<file path="src/rtl/mandelbrot_pkg.sv">
// Shared types for the Mandelbrot pipeline: coordinate format and scheduler states.
package mandelbrot_pkg;

   localparam int INTEGER_BITS    = 8;
   localparam int FRACTIONAL_BITS = 24;
   localparam int DATA_WIDTH      = INTEGER_BITS + FRACTIONAL_BITS;

   typedef logic signed [DATA_WIDTH-1:0] coord_t;

   typedef enum logic [1:0] {
      IDLE,
      ISSUE,
      WAIT,
      OUTPUT
   } sched_state_e;

endpackage

</file>
<file path="src/rtl/mandelbrot_coord_stepper.sv">
// Raster position tracker: column/row counters and the matching complex-plane x/y accumulators.
module mandelbrot_coord_stepper #(
   parameter int DW        = 32,
   parameter int DIM_WIDTH = 12
) (
   input  logic                 clk_i,
   input  logic                 rst_i,
   input  logic                 init,
   input  logic                 advance,
   input  logic signed [DW-1:0] x_min,
   input  logic signed [DW-1:0] y_max,
   input  logic signed [DW-1:0] step,
   input  logic [DIM_WIDTH-1:0] width,
   input  logic [DIM_WIDTH-1:0] height,
   output logic [DIM_WIDTH-1:0] col,
   output logic [DIM_WIDTH-1:0] row,
   output logic signed [DW-1:0] x,
   output logic signed [DW-1:0] y,
   output logic                 last
);

   logic signed [DW-1:0] x_min_q;
   logic signed [DW-1:0] step_q;
   logic [DIM_WIDTH-1:0] width_q;
   logic [DIM_WIDTH-1:0] height_q;
   logic                 col_end;

   assign col_end = (col == width_q - DIM_WIDTH'(1));
   assign last    = col_end && (row == height_q - DIM_WIDTH'(1));

   // Coordinates wrap in two's complement; the frame is expected to stay in range.
   always_ff @(posedge clk_i) begin
      if (rst_i) begin
         x_min_q  <= '0;
         step_q   <= '0;
         width_q  <= '0;
         height_q <= '0;
         col      <= '0;
         row      <= '0;
         x        <= '0;
         y        <= '0;
      end else if (init) begin
         x_min_q  <= x_min;
         step_q   <= step;
         width_q  <= width;
         height_q <= height;
         col      <= '0;
         row      <= '0;
         x        <= x_min;
         y        <= y_max;
      end else if (advance) begin
         if (col_end) begin
            col <= '0;
            x   <= x_min_q;
            row <= row + DIM_WIDTH'(1);
            y   <= y - step_q;
         end else begin
            col <= col + DIM_WIDTH'(1);
            x   <= x + step_q;
         end
      end
   end

endmodule

</file>
<file path="src/rtl/mandelbrot_pixel_scheduler.sv">
// Feeds the iteration core one pixel at a time in raster order and streams {col,row,iter} out.
module mandelbrot_pixel_scheduler #(
   parameter int INTEGER_BITS    = 8,
   parameter int FRACTIONAL_BITS = 24,
   parameter int MAX_ITER_WIDTH  = 16,
   parameter int DIM_WIDTH       = 12,
   localparam int DW             = INTEGER_BITS + FRACTIONAL_BITS
) (
   input  logic                      clk_i,
   input  logic                      rst_i,
   input  logic                      frame_start_i,
   input  logic signed [DW-1:0]      x_min_i,
   input  logic signed [DW-1:0]      y_max_i,
   input  logic signed [DW-1:0]      step_i,
   input  logic [DIM_WIDTH-1:0]      width_i,
   input  logic [DIM_WIDTH-1:0]      height_i,
   input  logic [MAX_ITER_WIDTH-1:0] max_iter_i,
   output logic                      core_start_o,
   output logic signed [DW-1:0]      core_x0_o,
   output logic signed [DW-1:0]      core_y0_o,
   output logic [MAX_ITER_WIDTH-1:0] core_max_iter_o,
   input  logic [MAX_ITER_WIDTH-1:0] core_iter_i,
   input  logic                      core_done_i,
   output logic                      pix_valid_o,
   input  logic                      pix_ready_i,
   output logic [DIM_WIDTH-1:0]      pix_col_o,
   output logic [DIM_WIDTH-1:0]      pix_row_o,
   output logic [MAX_ITER_WIDTH-1:0] pix_iter_o,
   output logic                      pix_last_o,
   output logic                      busy_o,
   output logic                      frame_done_o
);

   import mandelbrot_pkg::*;

   // state  | meaning
   // IDLE   | no frame running; accepts frame_start_i
   // ISSUE  | pulse core_start_o for the current pixel
   // WAIT   | core running; core_done_i is trusted from here on
   // OUTPUT | result presented on pix_*, waiting for pix_ready_i

   sched_state_e state_q, state_d;

   logic                      accept, empty_frame, capture, advance, finish;
   logic                      last;
   logic [DIM_WIDTH-1:0]      col, row;
   logic signed [DW-1:0]      x, y;
   logic [MAX_ITER_WIDTH-1:0] max_iter_q, pix_iter_q;
   logic                      pix_valid_q, busy_q, frame_done_q;

   mandelbrot_coord_stepper #(
      .DW        (DW),
      .DIM_WIDTH (DIM_WIDTH)
   ) u_stepper (
      .clk_i   (clk_i),
      .rst_i   (rst_i),
      .init    (accept),
      .advance (advance),
      .x_min   (x_min_i),
      .y_max   (y_max_i),
      .step    (step_i),
      .width   (width_i),
      .height  (height_i),
      .col     (col),
      .row     (row),
      .x       (x),
      .y       (y),
      .last    (last)
   );

   // A start landing on the frame_done_o cycle is dropped along with starts while busy.
   always_comb begin
      state_d      = state_q;
      core_start_o = 1'b0;
      accept       = 1'b0;
      empty_frame  = 1'b0;
      capture      = 1'b0;
      advance      = 1'b0;
      finish       = 1'b0;
      unique case (state_q)
         IDLE: begin
            if (frame_start_i && !frame_done_q) begin
               accept = 1'b1;
               if (width_i == '0 || height_i == '0) empty_frame = 1'b1;
               else                                 state_d     = ISSUE;
            end
         end
         ISSUE: begin
            core_start_o = 1'b1;
            state_d      = WAIT;
         end
         WAIT: begin
            if (core_done_i) begin
               capture = 1'b1;
               state_d = OUTPUT;
            end
         end
         OUTPUT: begin
            if (pix_ready_i) begin
               if (last) begin
                  finish  = 1'b1;
                  state_d = IDLE;
               end else begin
                  advance = 1'b1;
                  state_d = ISSUE;
               end
            end
         end
         default: state_d = IDLE;
      endcase
   end

   always_ff @(posedge clk_i) begin
      if (rst_i) begin
         state_q      <= IDLE;
         max_iter_q   <= '0;
         pix_iter_q   <= '0;
         pix_valid_q  <= 1'b0;
         busy_q       <= 1'b0;
         frame_done_q <= 1'b0;
      end else begin
         state_q      <= state_d;
         frame_done_q <= finish | empty_frame;
         if (accept) max_iter_q <= max_iter_i;
         if (accept && !empty_frame) busy_q <= 1'b1;
         else if (finish)            busy_q <= 1'b0;
         if (capture) begin
            pix_iter_q  <= core_iter_i;
            pix_valid_q <= 1'b1;
         end else if (finish || advance) begin
            pix_valid_q <= 1'b0;
         end
      end
   end

   assign core_x0_o       = x;
   assign core_y0_o       = y;
   assign core_max_iter_o = max_iter_q;
   assign pix_valid_o     = pix_valid_q;
   assign pix_col_o       = col;
   assign pix_row_o       = row;
   assign pix_iter_o      = pix_iter_q;
   assign pix_last_o      = pix_valid_q & last;
   assign busy_o          = busy_q;
   assign frame_done_o    = frame_done_q;

endmodule

</file>
<file path="config.mk">
export PLATFORM = ihp-sg13g2
export DESIGN_NAME = mandelbrot_pixel_scheduler
export DESIGN_NICKNAME = d
export VERILOG_FILES = /design/src/rtl/mandelbrot_pkg.sv /design/src/rtl/mandelbrot_coord_stepper.sv /design/src/rtl/mandelbrot_pixel_scheduler.sv
export SDC_FILE = /design/constraint.sdc
export NUM_CORES = 1
export LEC_CHECK = 0
export BUFFER_PORTS_ARGS = -buffer_cell sg13g2_buf_4
export CORE_MARGIN = 20
export CORE_UTILIZATION = 62
export DETAILED_ROUTE_END_ITERATION = 8
export PLACE_DENSITY = 0.95
export SLEW_MARGIN = 20
export SYNTH_ARGS = -nofsm -noshare
export SYNTH_HDL_FRONTEND = slang
export SYNTH_SLANG_ARGS = --single-unit
</file>
<file path="constraint.sdc">
create_clock -name clk_i -period 8.3 [get_ports clk_i]
set_input_delay 1.245 -clock clk_i [delete_from_list [all_inputs] [get_ports clk_i]]
set_output_delay 1.245 -clock clk_i [all_outputs]
set_load 0.02 [all_outputs]
</file>
==> results of run 1 <==
==> layout make-up <==
class	instances	area [um^2]
tie cells	213	1550
multi-input cells	1371	13000
fillers	1703	9190
clock buffers	34	1410
repair buffers	410	5020
inverters	66	388
flip-flops and latches	213	10400
==> sequential cells by signal, indices dropped and copies added (netlist names) <==
signal / count
frame_done_o: 1
u_stepper.x: 32
u_stepper.x_min_q: 32
u_stepper.y: 32
core_max_iter_o: 16
pix_valid_o: 1
u_stepper.step_q: 32
u_stepper.width_q: 12
busy_o: 1
u_stepper.row: 12
u_stepper.height_q: 12
pix_iter_o: 16
u_stepper.col: 12
state_q: 2
==> tightest hold or removal path: stages (launching register included) <==
cell      delay, ns
dfrbpq_1       0.18
nand2_1        0.04
a21oi_1        0.05
==> per-stage QoR <==
step	setup slack (ns)	cell area, um^2	total power, uW	hold WS [ns]	std cells
after detailed placement	4.92	30400	1990	0.290	2273
after floorplan	5.43	27500	1850	0.275	2072
final	4.77	31800	2830	0.300	2307
after global placement	5.17	30400	1970	0.287	2273
after global routing	4.57	31800	2920	0.309	2307
after CTS	4.89	31800	2830	0.299	2307
==> cell usage in the layout, fill, tap and decap left out, types with 7 or more instances in the layout <==
cell type,instances
or2_1,14
buf_16,28
buf_1,129
nor4_1,12
xor2_1,38
nor3_2,7
nor2b_1,22
nor2_1,178
nand3_1,39
dfrbpq_1,213
and3_1,11
nand4_1,18
mux2_1,9
a21o_1,29
xnor2_1,99
buf_4,281
a21oi_1,201
a221oi_1,26
nor3_1,63
a22oi_1,33
tiehi,213
and2_1,33
and4_1,7
nand2_1,349
nand3b_1,9
nand2b_1,25
inv_1,60
o21ai_1,117
==> metal layers <==
metal	share of wire	track usage	vias to the layer above
Metal5	0.0019	0	-
Metal4	0.076	0.0115	12
Metal3	0.43	0.208	707
Metal2	0.49	0.333	6302
Metal1	-	-	6989
==> cell families (layout without fill, tap and decap cells) <==
family | count (synthesis) | count (layout) | synth area share
compound gates | 412 | 412 | 0.157
xor+xnor | 137 | 137 | 0.0766
buf+inv | 275 | 510 | 0.0983
flops | 213 | 213 | 0.402
mux | 9 | 9 | 0.00629
other cells | 1 | 213 | 0.000279
simple gates | 813 | 813 | 0.260
==> power breakdown <==
group	internal (uW)	switching (uW)	total, uW
sequential	1470	54.8	1530
combinational	201	260	462
clock	540	302	842
total	2220	616	2830
==> worst min-delay path by stage <==
stage | start | end | slack (ns) | cells after the start
2_1_floorplan | u_stepper.x_min_q[29] | u_stepper.x_min_q[29] | 0.28 | 2
3_3_place_gp | u_stepper.x_min_q[29] | u_stepper.x_min_q[29] | 0.29 | 2
3_5_place_dp | u_stepper.x_min_q[29] | u_stepper.x_min_q[29] | 0.29 | 2
4_1_cts | u_stepper.x_min_q[26] | u_stepper.x_min_q[26] | 0.30 | 2
5_1_grt | u_stepper.x_min_q[26] | u_stepper.x_min_q[26] | 0.31 | 2
6_report | pix_iter_o[11] | pix_iter_o[11] | 0.30 | 2
==> impl_metrics.tcl, run 1 <==
set metrics [dict create \
    status "completed" \
    netlist_area_mm2 0.0260 \
    diodes 0 \
    cts_resized 0 \
    vias 14000 \
    clock_latency_ns 0.30 \
    wirelength_mm 61.9 \
    critPathSlowestCell "a221oi_1" \
    die_area_mm2 0.0599 \
    antenna_found_initial 0 \
    wl_metal3_mm 26.8 \
    cp_top_family "compound AO/OA/AOI/OAI gates" \
    synth_commonest_cells "349 x nand2_1, 213 x dfrbpq_1, 201 x a21oi_1" \
    startpoint "u_stepper.step_q[7]" \
    cp_num_buf_inv 0 \
    r2r-start "u_stepper.step_q[7]" \
    yosysTopAreaCellShare 0.402 \
    synth_area_leaders "dfrbpq_1 40%, nand2_1 9.8%, a21oi_1 7.0%" \
    cts.path.max_buffers 3 \
    coreArea_mm2 0.0410 \
    fin_crit_sh 0.426 \
    synth_warnings 1 \
    hp-class "flop to flop" \
    worstRegToRegCells 17 \
    fmax_mhz 283 \
    taps 0 \
    max_slew_margin 0.799 \
    worst-path-stages 17 \
    yosysMostFrequentCell "nand2_1" \
    rsz0062_at_grt "no" \
    finClkSkew_ns 0.00866 \
    period_needed_ns 3.53 \
    drive_above_1_share 0.153 \
    rows 53 \
    dieHeight_um 245 \
    ff2ff_setup_slack_ns 4.77 \
    dr.pass1.iters 5 \
    final-hold-violation-count 0 \
    seq_area_frac_synth 0.402 \
    wl_metal2_mm 30.3 \
    grt_max_degree 9 \
    timing.critical_path.to "u_stepper.y[30]" \
    irDropWorstVdd_uv 3910 \
    critical_path_class "flop to flop" \
    path_cells "nor2b_2 > nor3_1 > o21ai_1 > nand4_1 > a21o_1 > a221oi_1 > o21ai_1 > a221oi_1 > nand3_1 > a22oi_1 > nor3_2 > a221oi_1 > o21ai_1 > a21oi_2 > mux2_1 > a221oi_1 > nor2_1" \
    syn2layout_area_growth_pct 22.3 \
    ant_nets 0 \
    worstSetupStartpointType "flop" \
    reg2reg_to "u_stepper.y[30]" \
    syn_avg_cell_area_um2 14.0 \
    ys_types 44 \
    syn_inst 1860 \
    grt_pass1_vias 13500 \
    detail_route.wl_per_cell_um 26.8 \
    synth-seq-cells 213 \
    routabilityCongestion 0.594 \
    fin_util 0.776 \
    yosysTopAreaCell "dfrbpq_1" \
    grt_pass1_wl_mm 94.5 \
    via_per_inst 6.07 \
    cts_root_buffer "buf_8" \
    maxCapViolations 0 \
    ys.flop_type "dfrbpq_1" \
    grt_use_total 0.135 \
    cts_tree "built" \
    drtIter0Drc 1132 \
    numCtsBuffers 32 \
    cts.sinks 213 \
    power_density_mw_per_mm2 89.1 \
    dp_hpwl_mm 50.2 \
    cts_hold_buf 0 \
    worstMarginPinSlew_ns 0.505 \
    slew_violations 0 \
    ctsHtreeMaxLevel 2 \
    worst-path-max-fanout 8 \
    dr_wl_metal4_mm 4.69 \
    arrival_ns 3.72 \
    setup_viol 0 \
    max_stage_delay_ns 0.37 \
    cp_data_required_time_ns 8.48 \
    tns_ns 0 \
    start_util 0.634 \
    drc 0 \
    io-pin-count 282 \
    portBuffers 281 \
    drv_fanout 0 \
    path_common_cell "a221oi_1" \
    leakage_uw 0.811 \
    nets 2464 \
    overflow 0 \
    crit_path_end_kind "flop" \
    die_w_um 245 \
    clk_pin_slew_ns 0.03 \
    cts_setup_buffers 0 \
]
(Power assumes the default switching activity.)
==> inputs of run 2 (changes only) <==
- CORE_UTILIZATION: 62 -> 52
- PLACE_DENSITY: 0.95 -> 0.88
- clock period: 8.3 -> 3.1 ns (I/O delays scaled with it)
==> impl_metrics.tcl, run 2 (synthesized netlist as in run 1, its figures left out) <==
set metrics [dict create \
    irDropWorstVdd_uv 3800 \
    io-pin-count 282 \
    setup_viol 0 \
    drv_fanout 0 \
    wl_metal3_mm 28.7 \
    arrival_ns 3.21 \
    fin_util 0.655 \
    worst-path-max-fanout 5 \
    final_area_mm2 0.0320 \
    overflow 0 \
    final_common_cell "nand2_1" \
    taps 0 \
    cp_data_required_time_ns 3.29 \
    die_w_um 263 \
    grt_pass1_vias 13400 \
    period_needed_ns 3.02 \
    fmax_mhz 331 \
    coreArea_mm2 0.0489 \
    final_cell_mix "349 x nand2_1, 283 x buf_4, 213 x tiehi, 209 x dfrbpq_1, 200 x a21oi_1" \
    grt_pass1_wl_mm 95.9 \
    status "completed" \
    hp-class "flop to flop" \
    portBuffers 281 \
    via_per_inst 5.98 \
    ant_nets 0 \
    die_area_mm2 0.0694 \
    highest_layer "Metal5" \
    wirelength_mm 64.2 \
    max_slew_margin 0.849 \
    crit_path_end_kind "flop" \
    whs_ns 0.298 \
    maxCapViolations 0 \
    clk_pin_slew_ns 0.03 \
    rows 58 \
    finClkSkew_ns 0.0106 \
    ctsHtreeMaxLevel 2 \
    cts_hold_buf 0 \
    diodes 0 \
    dr.pass1.iters 5 \
    dpl_cell_area_mm2 0.0304 \
    rsz0062_at_grt "yes" \
    vias 14000 \
    dp_slack_ns -0.0265 \
    syn2layout_area_growth_pct 23.4 \
    detail_route.wl_per_cell_um 27.5 \
    start_util 0.531 \
    routabilityCongestion 0.594 \
    drtIter0Drc 931 \
    dp.cells 2283 \
    drive_above_1_share 0.160 \
    cts.sinks 213 \
    grt_max_degree 9 \
    critical_path_class "flop to flop" \
    worstMarginPinSlew_ns 0.378 \
    leakage_uw 1.27 \
    dieHeight_um 263 \
    cts_root_buffer "buf_8" \
    nets 2493 \
    dr_wl_metal4_mm 3.45 \
    clock_latency_ns 0.31 \
    cts.path.max_buffers 3 \
    wl_metal2_mm 32.0 \
    numCtsBuffers 32 \
    antenna_found_initial 0 \
    cts_tree "built" \
    power_density_mw_per_mm2 238 \
    drc 0 \
    grt_use_total 0.118 \
    fin_crit_sh 0.975 \
    final-hold-violation-count 0 \
    layoutNonFillerInstCount 2336 \
    slew_violations 0 \
    worstSetupStartpointType "flop" \
    dp_hpwl_mm 52.6 \
    setup_slack_ns 0.0765 \
]
==> run 2: changes by cell type in the layout (fill, tap and decap cells not counted) <==
cell	previous run	this run
dfrbpq_1	213	209
buf_1	129	145
a21oi_2	5	6
dfrbpq_2	0	4
buf_2	0	11
nor4_1	12	11
a21oi_1	201	200
buf_4	281	283
nor4_2	3	4
==> run 2: timing repair <==
action,in CTS,in global routing
setup buffers,2,17
hold endpoints to repair,0,0
pin swaps,1,13
endpoints found under the setup margin,2,12
resized for setup,0,7
==> run 2: layout make-up <==
type / instances / area, um^2
Clock buffer: 34 / 1410
Fill cell: 2442 / 16900
Inverter: 66 / 388
Multi-Input combinational cell: 1371 / 13000
Sequential cell: 213 / 10400
Tie cell: 213 / 1550
Timing Repair Buffer: 439 / 5260
==> run 2: per-stage QoR <==
step / total power, uW / TNS, ns
floorplan: 4960 / 0
global placement: 5290 / 0
detailed placement: 5340 / -0.0265
CTS: 7600 / 0
global route: 7870 / -0.281
finish: 7630 / 0
==> run 2: worst paths after layout <==
check	slack [ns]	start	endpoint	depth (start not counted)
setup / recovery	0.08	u_stepper.y[4]	u_stepper.y[30]	19
hold / removal	0.30	u_stepper.x_min_q[24]	u_stepper.x_min_q[24]	2
setup reg to reg	0.08	u_stepper.y[4]	u_stepper.y[30]	19
hold reg to reg	0.30	u_stepper.x_min_q[24]	u_stepper.x_min_q[24]	2
==> run 2: critical path: stages, from the launching register on <==
cell and delay [ns]:
dfrbpq_1 0.21, nor2b_2 0.12, o21ai_1 0.12, a21o_2 0.14, nand4_1 0.12, buf_4 0.11, a21o_1 0.11, a221oi_1 0.21
o21ai_1 0.15, a221oi_1 0.24, nand3_1 0.12, buf_4 0.11, a22oi_1 0.17, nor3_2 0.10, a221oi_1 0.25, o21ai_1 0.14
a21oi_2 0.12, mux2_1 0.18, a221oi_1 0.13, nor2_1 0.06
==> run 2: power breakdown <==
| group | switching (uW) | internal, uW | total (uW) |
|---|---|---|---|
| logic | 718 | 559 | 1280 |
| registers | 144 | 3950 | 4090 |
| clock network | 814 | 1450 | 2260 |
| total | 1680 | 5950 | 7630 |
==> run 2: routing by layer <==
metal	vias up	GRT usage
Metal1	7034	-
Metal2	6374	0.290
Metal3	543	0.188
Metal4	7	0.00463
Metal5	-	0
==> inputs of run 3 (changes only) <==
- RECOVER_POWER: unset -> 50
==> impl_metrics.tcl, run 3 (synthesized netlist as in run 1, its figures left out) <==
set metrics [dict create \
    routabilityCongestion 0.594 \
    status "completed" \
    crit_path_end_kind "flop" \
    grt_max_degree 9 \
    irDropWorstVdd_uv 3880 \
    antenna_found_initial 0 \
    startpoint "u_stepper.step_q[8]" \
    dpl_cell_area_mm2 0.0304 \
    drive_above_1_share 0.107 \
    ff2ff_setup_slack_ns 0.11 \
    nets 2493 \
    cp_top_family "compound AO/OA/AOI/OAI gates" \
    max_slew_margin 0.856 \
    fin_crit_sh 0.966 \
    ant_nets 0 \
    timing.critical_path.to "u_stepper.y[30]" \
    numCtsBuffers 32 \
    cp_num_buf_inv 2 \
    fmax_mhz 334 \
    path_common_cell "a221oi_1" \
    worstRegToRegCells 17 \
    min_from "u_stepper.x_min_q[24]" \
    power_density_mw_per_mm2 243 \
    wirelength_mm 64.3 \
    regArea_mm2 0.0104 \
    cts_tree "built" \
    critPathSlowestCell "a221oi_1" \
    ctsHtreeMaxLevel 2 \
    start_util 0.531 \
    rows 58 \
    coreArea_mm2 0.0489 \
    slew_violations 0 \
    num-fill-cells 2529 \
    worst-path-max-fanout 8 \
    hp-class "flop to flop" \
    period_needed_ns 2.99 \
    path_cells "inv_1 > a221oi_1 > nor2_2 > a21o_1 > a221oi_1 > o21ai_1 > a221oi_1 > nand3_1 > buf_4 > a22oi_1 > nor3_2 > a221oi_1 > o21ai_1 > a21oi_2 > mux2_1 > a221oi_1 > nor2_1" \
    syn2layout_area_growth_pct 19.9 \
    maxCapViolations 0 \
    via_per_inst 5.98 \
    cts_hold_buf 0 \
    tns_ns 0 \
    overflow 0 \
    r2r-start "u_stepper.step_q[8]" \
    max_stage_delay_ns 0.29 \
    drtIter0Drc 969 \
    p_total_uw 7570 \
    rsz0062_at_grt "yes" \
    dp_hpwl_mm 52.6 \
    diodes 0 \
    cp_data_required_time_ns 3.29 \
    metal2_usage 0.290 \
    multi_input_area_mm2 0.0130 \
    taps 0 \
    worstMarginPinSlew_ns 0.361 \
    cts.sinks 213 \
    drc 0 \
    portBuffers 281 \
    final-hold-violation-count 0 \
    setup_viol 0 \
    cts_root_buffer "buf_8" \
    dieHeight_um 263 \
    grtUsagemetal4 0.00463 \
    finClkSkew_ns 0.00953 \
    worstSetupStartpointType "flop" \
    cts.path.max_buffers 3 \
    detail_route.wl_per_cell_um 27.5 \
    grt_pass1_vias 13400 \
    vias 14000 \
    clock_latency_ns 0.30 \
    clk_pin_slew_ns 0.03 \
    die_area_mm2 0.0694 \
    final_common_cell "nand2_1" \
    use_metal3 0.188 \
    leakage_uw 1.29 \
    final_cell_mix "349 x nand2_1, 269 x buf_1, 213 x tiehi, 209 x dfrbpq_1, 200 x a21oi_1" \
    grt_pass1_wl_mm 95.9 \
    io-pin-count 282 \
    grt_use_total 0.118 \
    critical_path_class "flop to flop" \
    die_w_um 263 \
    worst-path-stages 17 \
    arrival_ns 3.18 \
    drv_fanout 0 \
    reg2reg_to "u_stepper.y[30]" \
    dr.pass1.iters 5 \
    final_area_mm2 0.0311 \
    gr-max-usage-layer "Metal2" \
]
## run 3: cell types whose count changed in the layout (fill, tap and decap cells not counted)
cell / change
buf_2: -1
buf_4: -123
buf_1: +124
## run 3: stage by stage
| step | util | hold WS, ns | setup WS (ns) | instances |
|---|---|---|---|---|
| finish | 0.637 | 0.298 | 0.107 | 2336 |
| global route | 0.637 | 0.303 | -0.0952 | 2336 |
| CTS | 0.652 | 0.299 | 0.0451 | 2319 |
| detailed placement | 0.622 | 0.292 | -0.0265 | 2283 |
| global placement | 0.622 | 0.285 | 0.132 | 2283 |
| floorplan | - | 0.275 | 0.352 | 2072 |
## run 3: layout make-up
cell class              count  share of cell area
inverters                  66              0.0125
flip-flops and latches    213               0.335
clock buffers              34              0.0453
repair buffers            439               0.140
tie cells                 213              0.0496
multi-input cells        1371               0.417
## run 3: worst min-delay path by stage
stage,endpoint,slack [ns],depth (start not counted)
after floorplan,u_stepper.x_min_q[29],0.28,2
after global placement,u_stepper.x_min_q[29],0.28,2
after detailed placement,u_stepper.x_min_q[29],0.29,2
after CTS,u_stepper.x_min_q[29],0.30,2
after global routing,pix_iter_o[0],0.30,3
final,u_stepper.x_min_q[24],0.30,2
## run 3: where the power goes
group	internal [uW]	total, uW	switching, uW
registers	3950	4090	139
logic	502	1220	718
clock network	1450	2260	812
total	5900	7570	1670
## run 3: tightest hold or removal path: stages, from the launching register on
cell and delay, ns:
dfrbpq_1 0.17, nand2_1 0.04, a21oi_1 0.05
## run 3: what timing repair did
action                                  4_1_cts  5_1_grt
endpoints found under the setup margin        2       12
setup buffers                                 2       17
pin swaps                                     1       13
gates resized for setup                       0        7
hold endpoints to repair                      0        0
## run 3: routing by layer
| metal | up-vias | wire [um] | part of all wire |
|---|---|---|---|
| Metal5 | - | 61 | 0.00095 |
| Metal4 | 8 | 3870 | 0.060 |
| Metal3 | 589 | 28900 | 0.45 |
| Metal2 | 6347 | 31500 | 0.49 |
| Metal1 | 7035 | - | - |
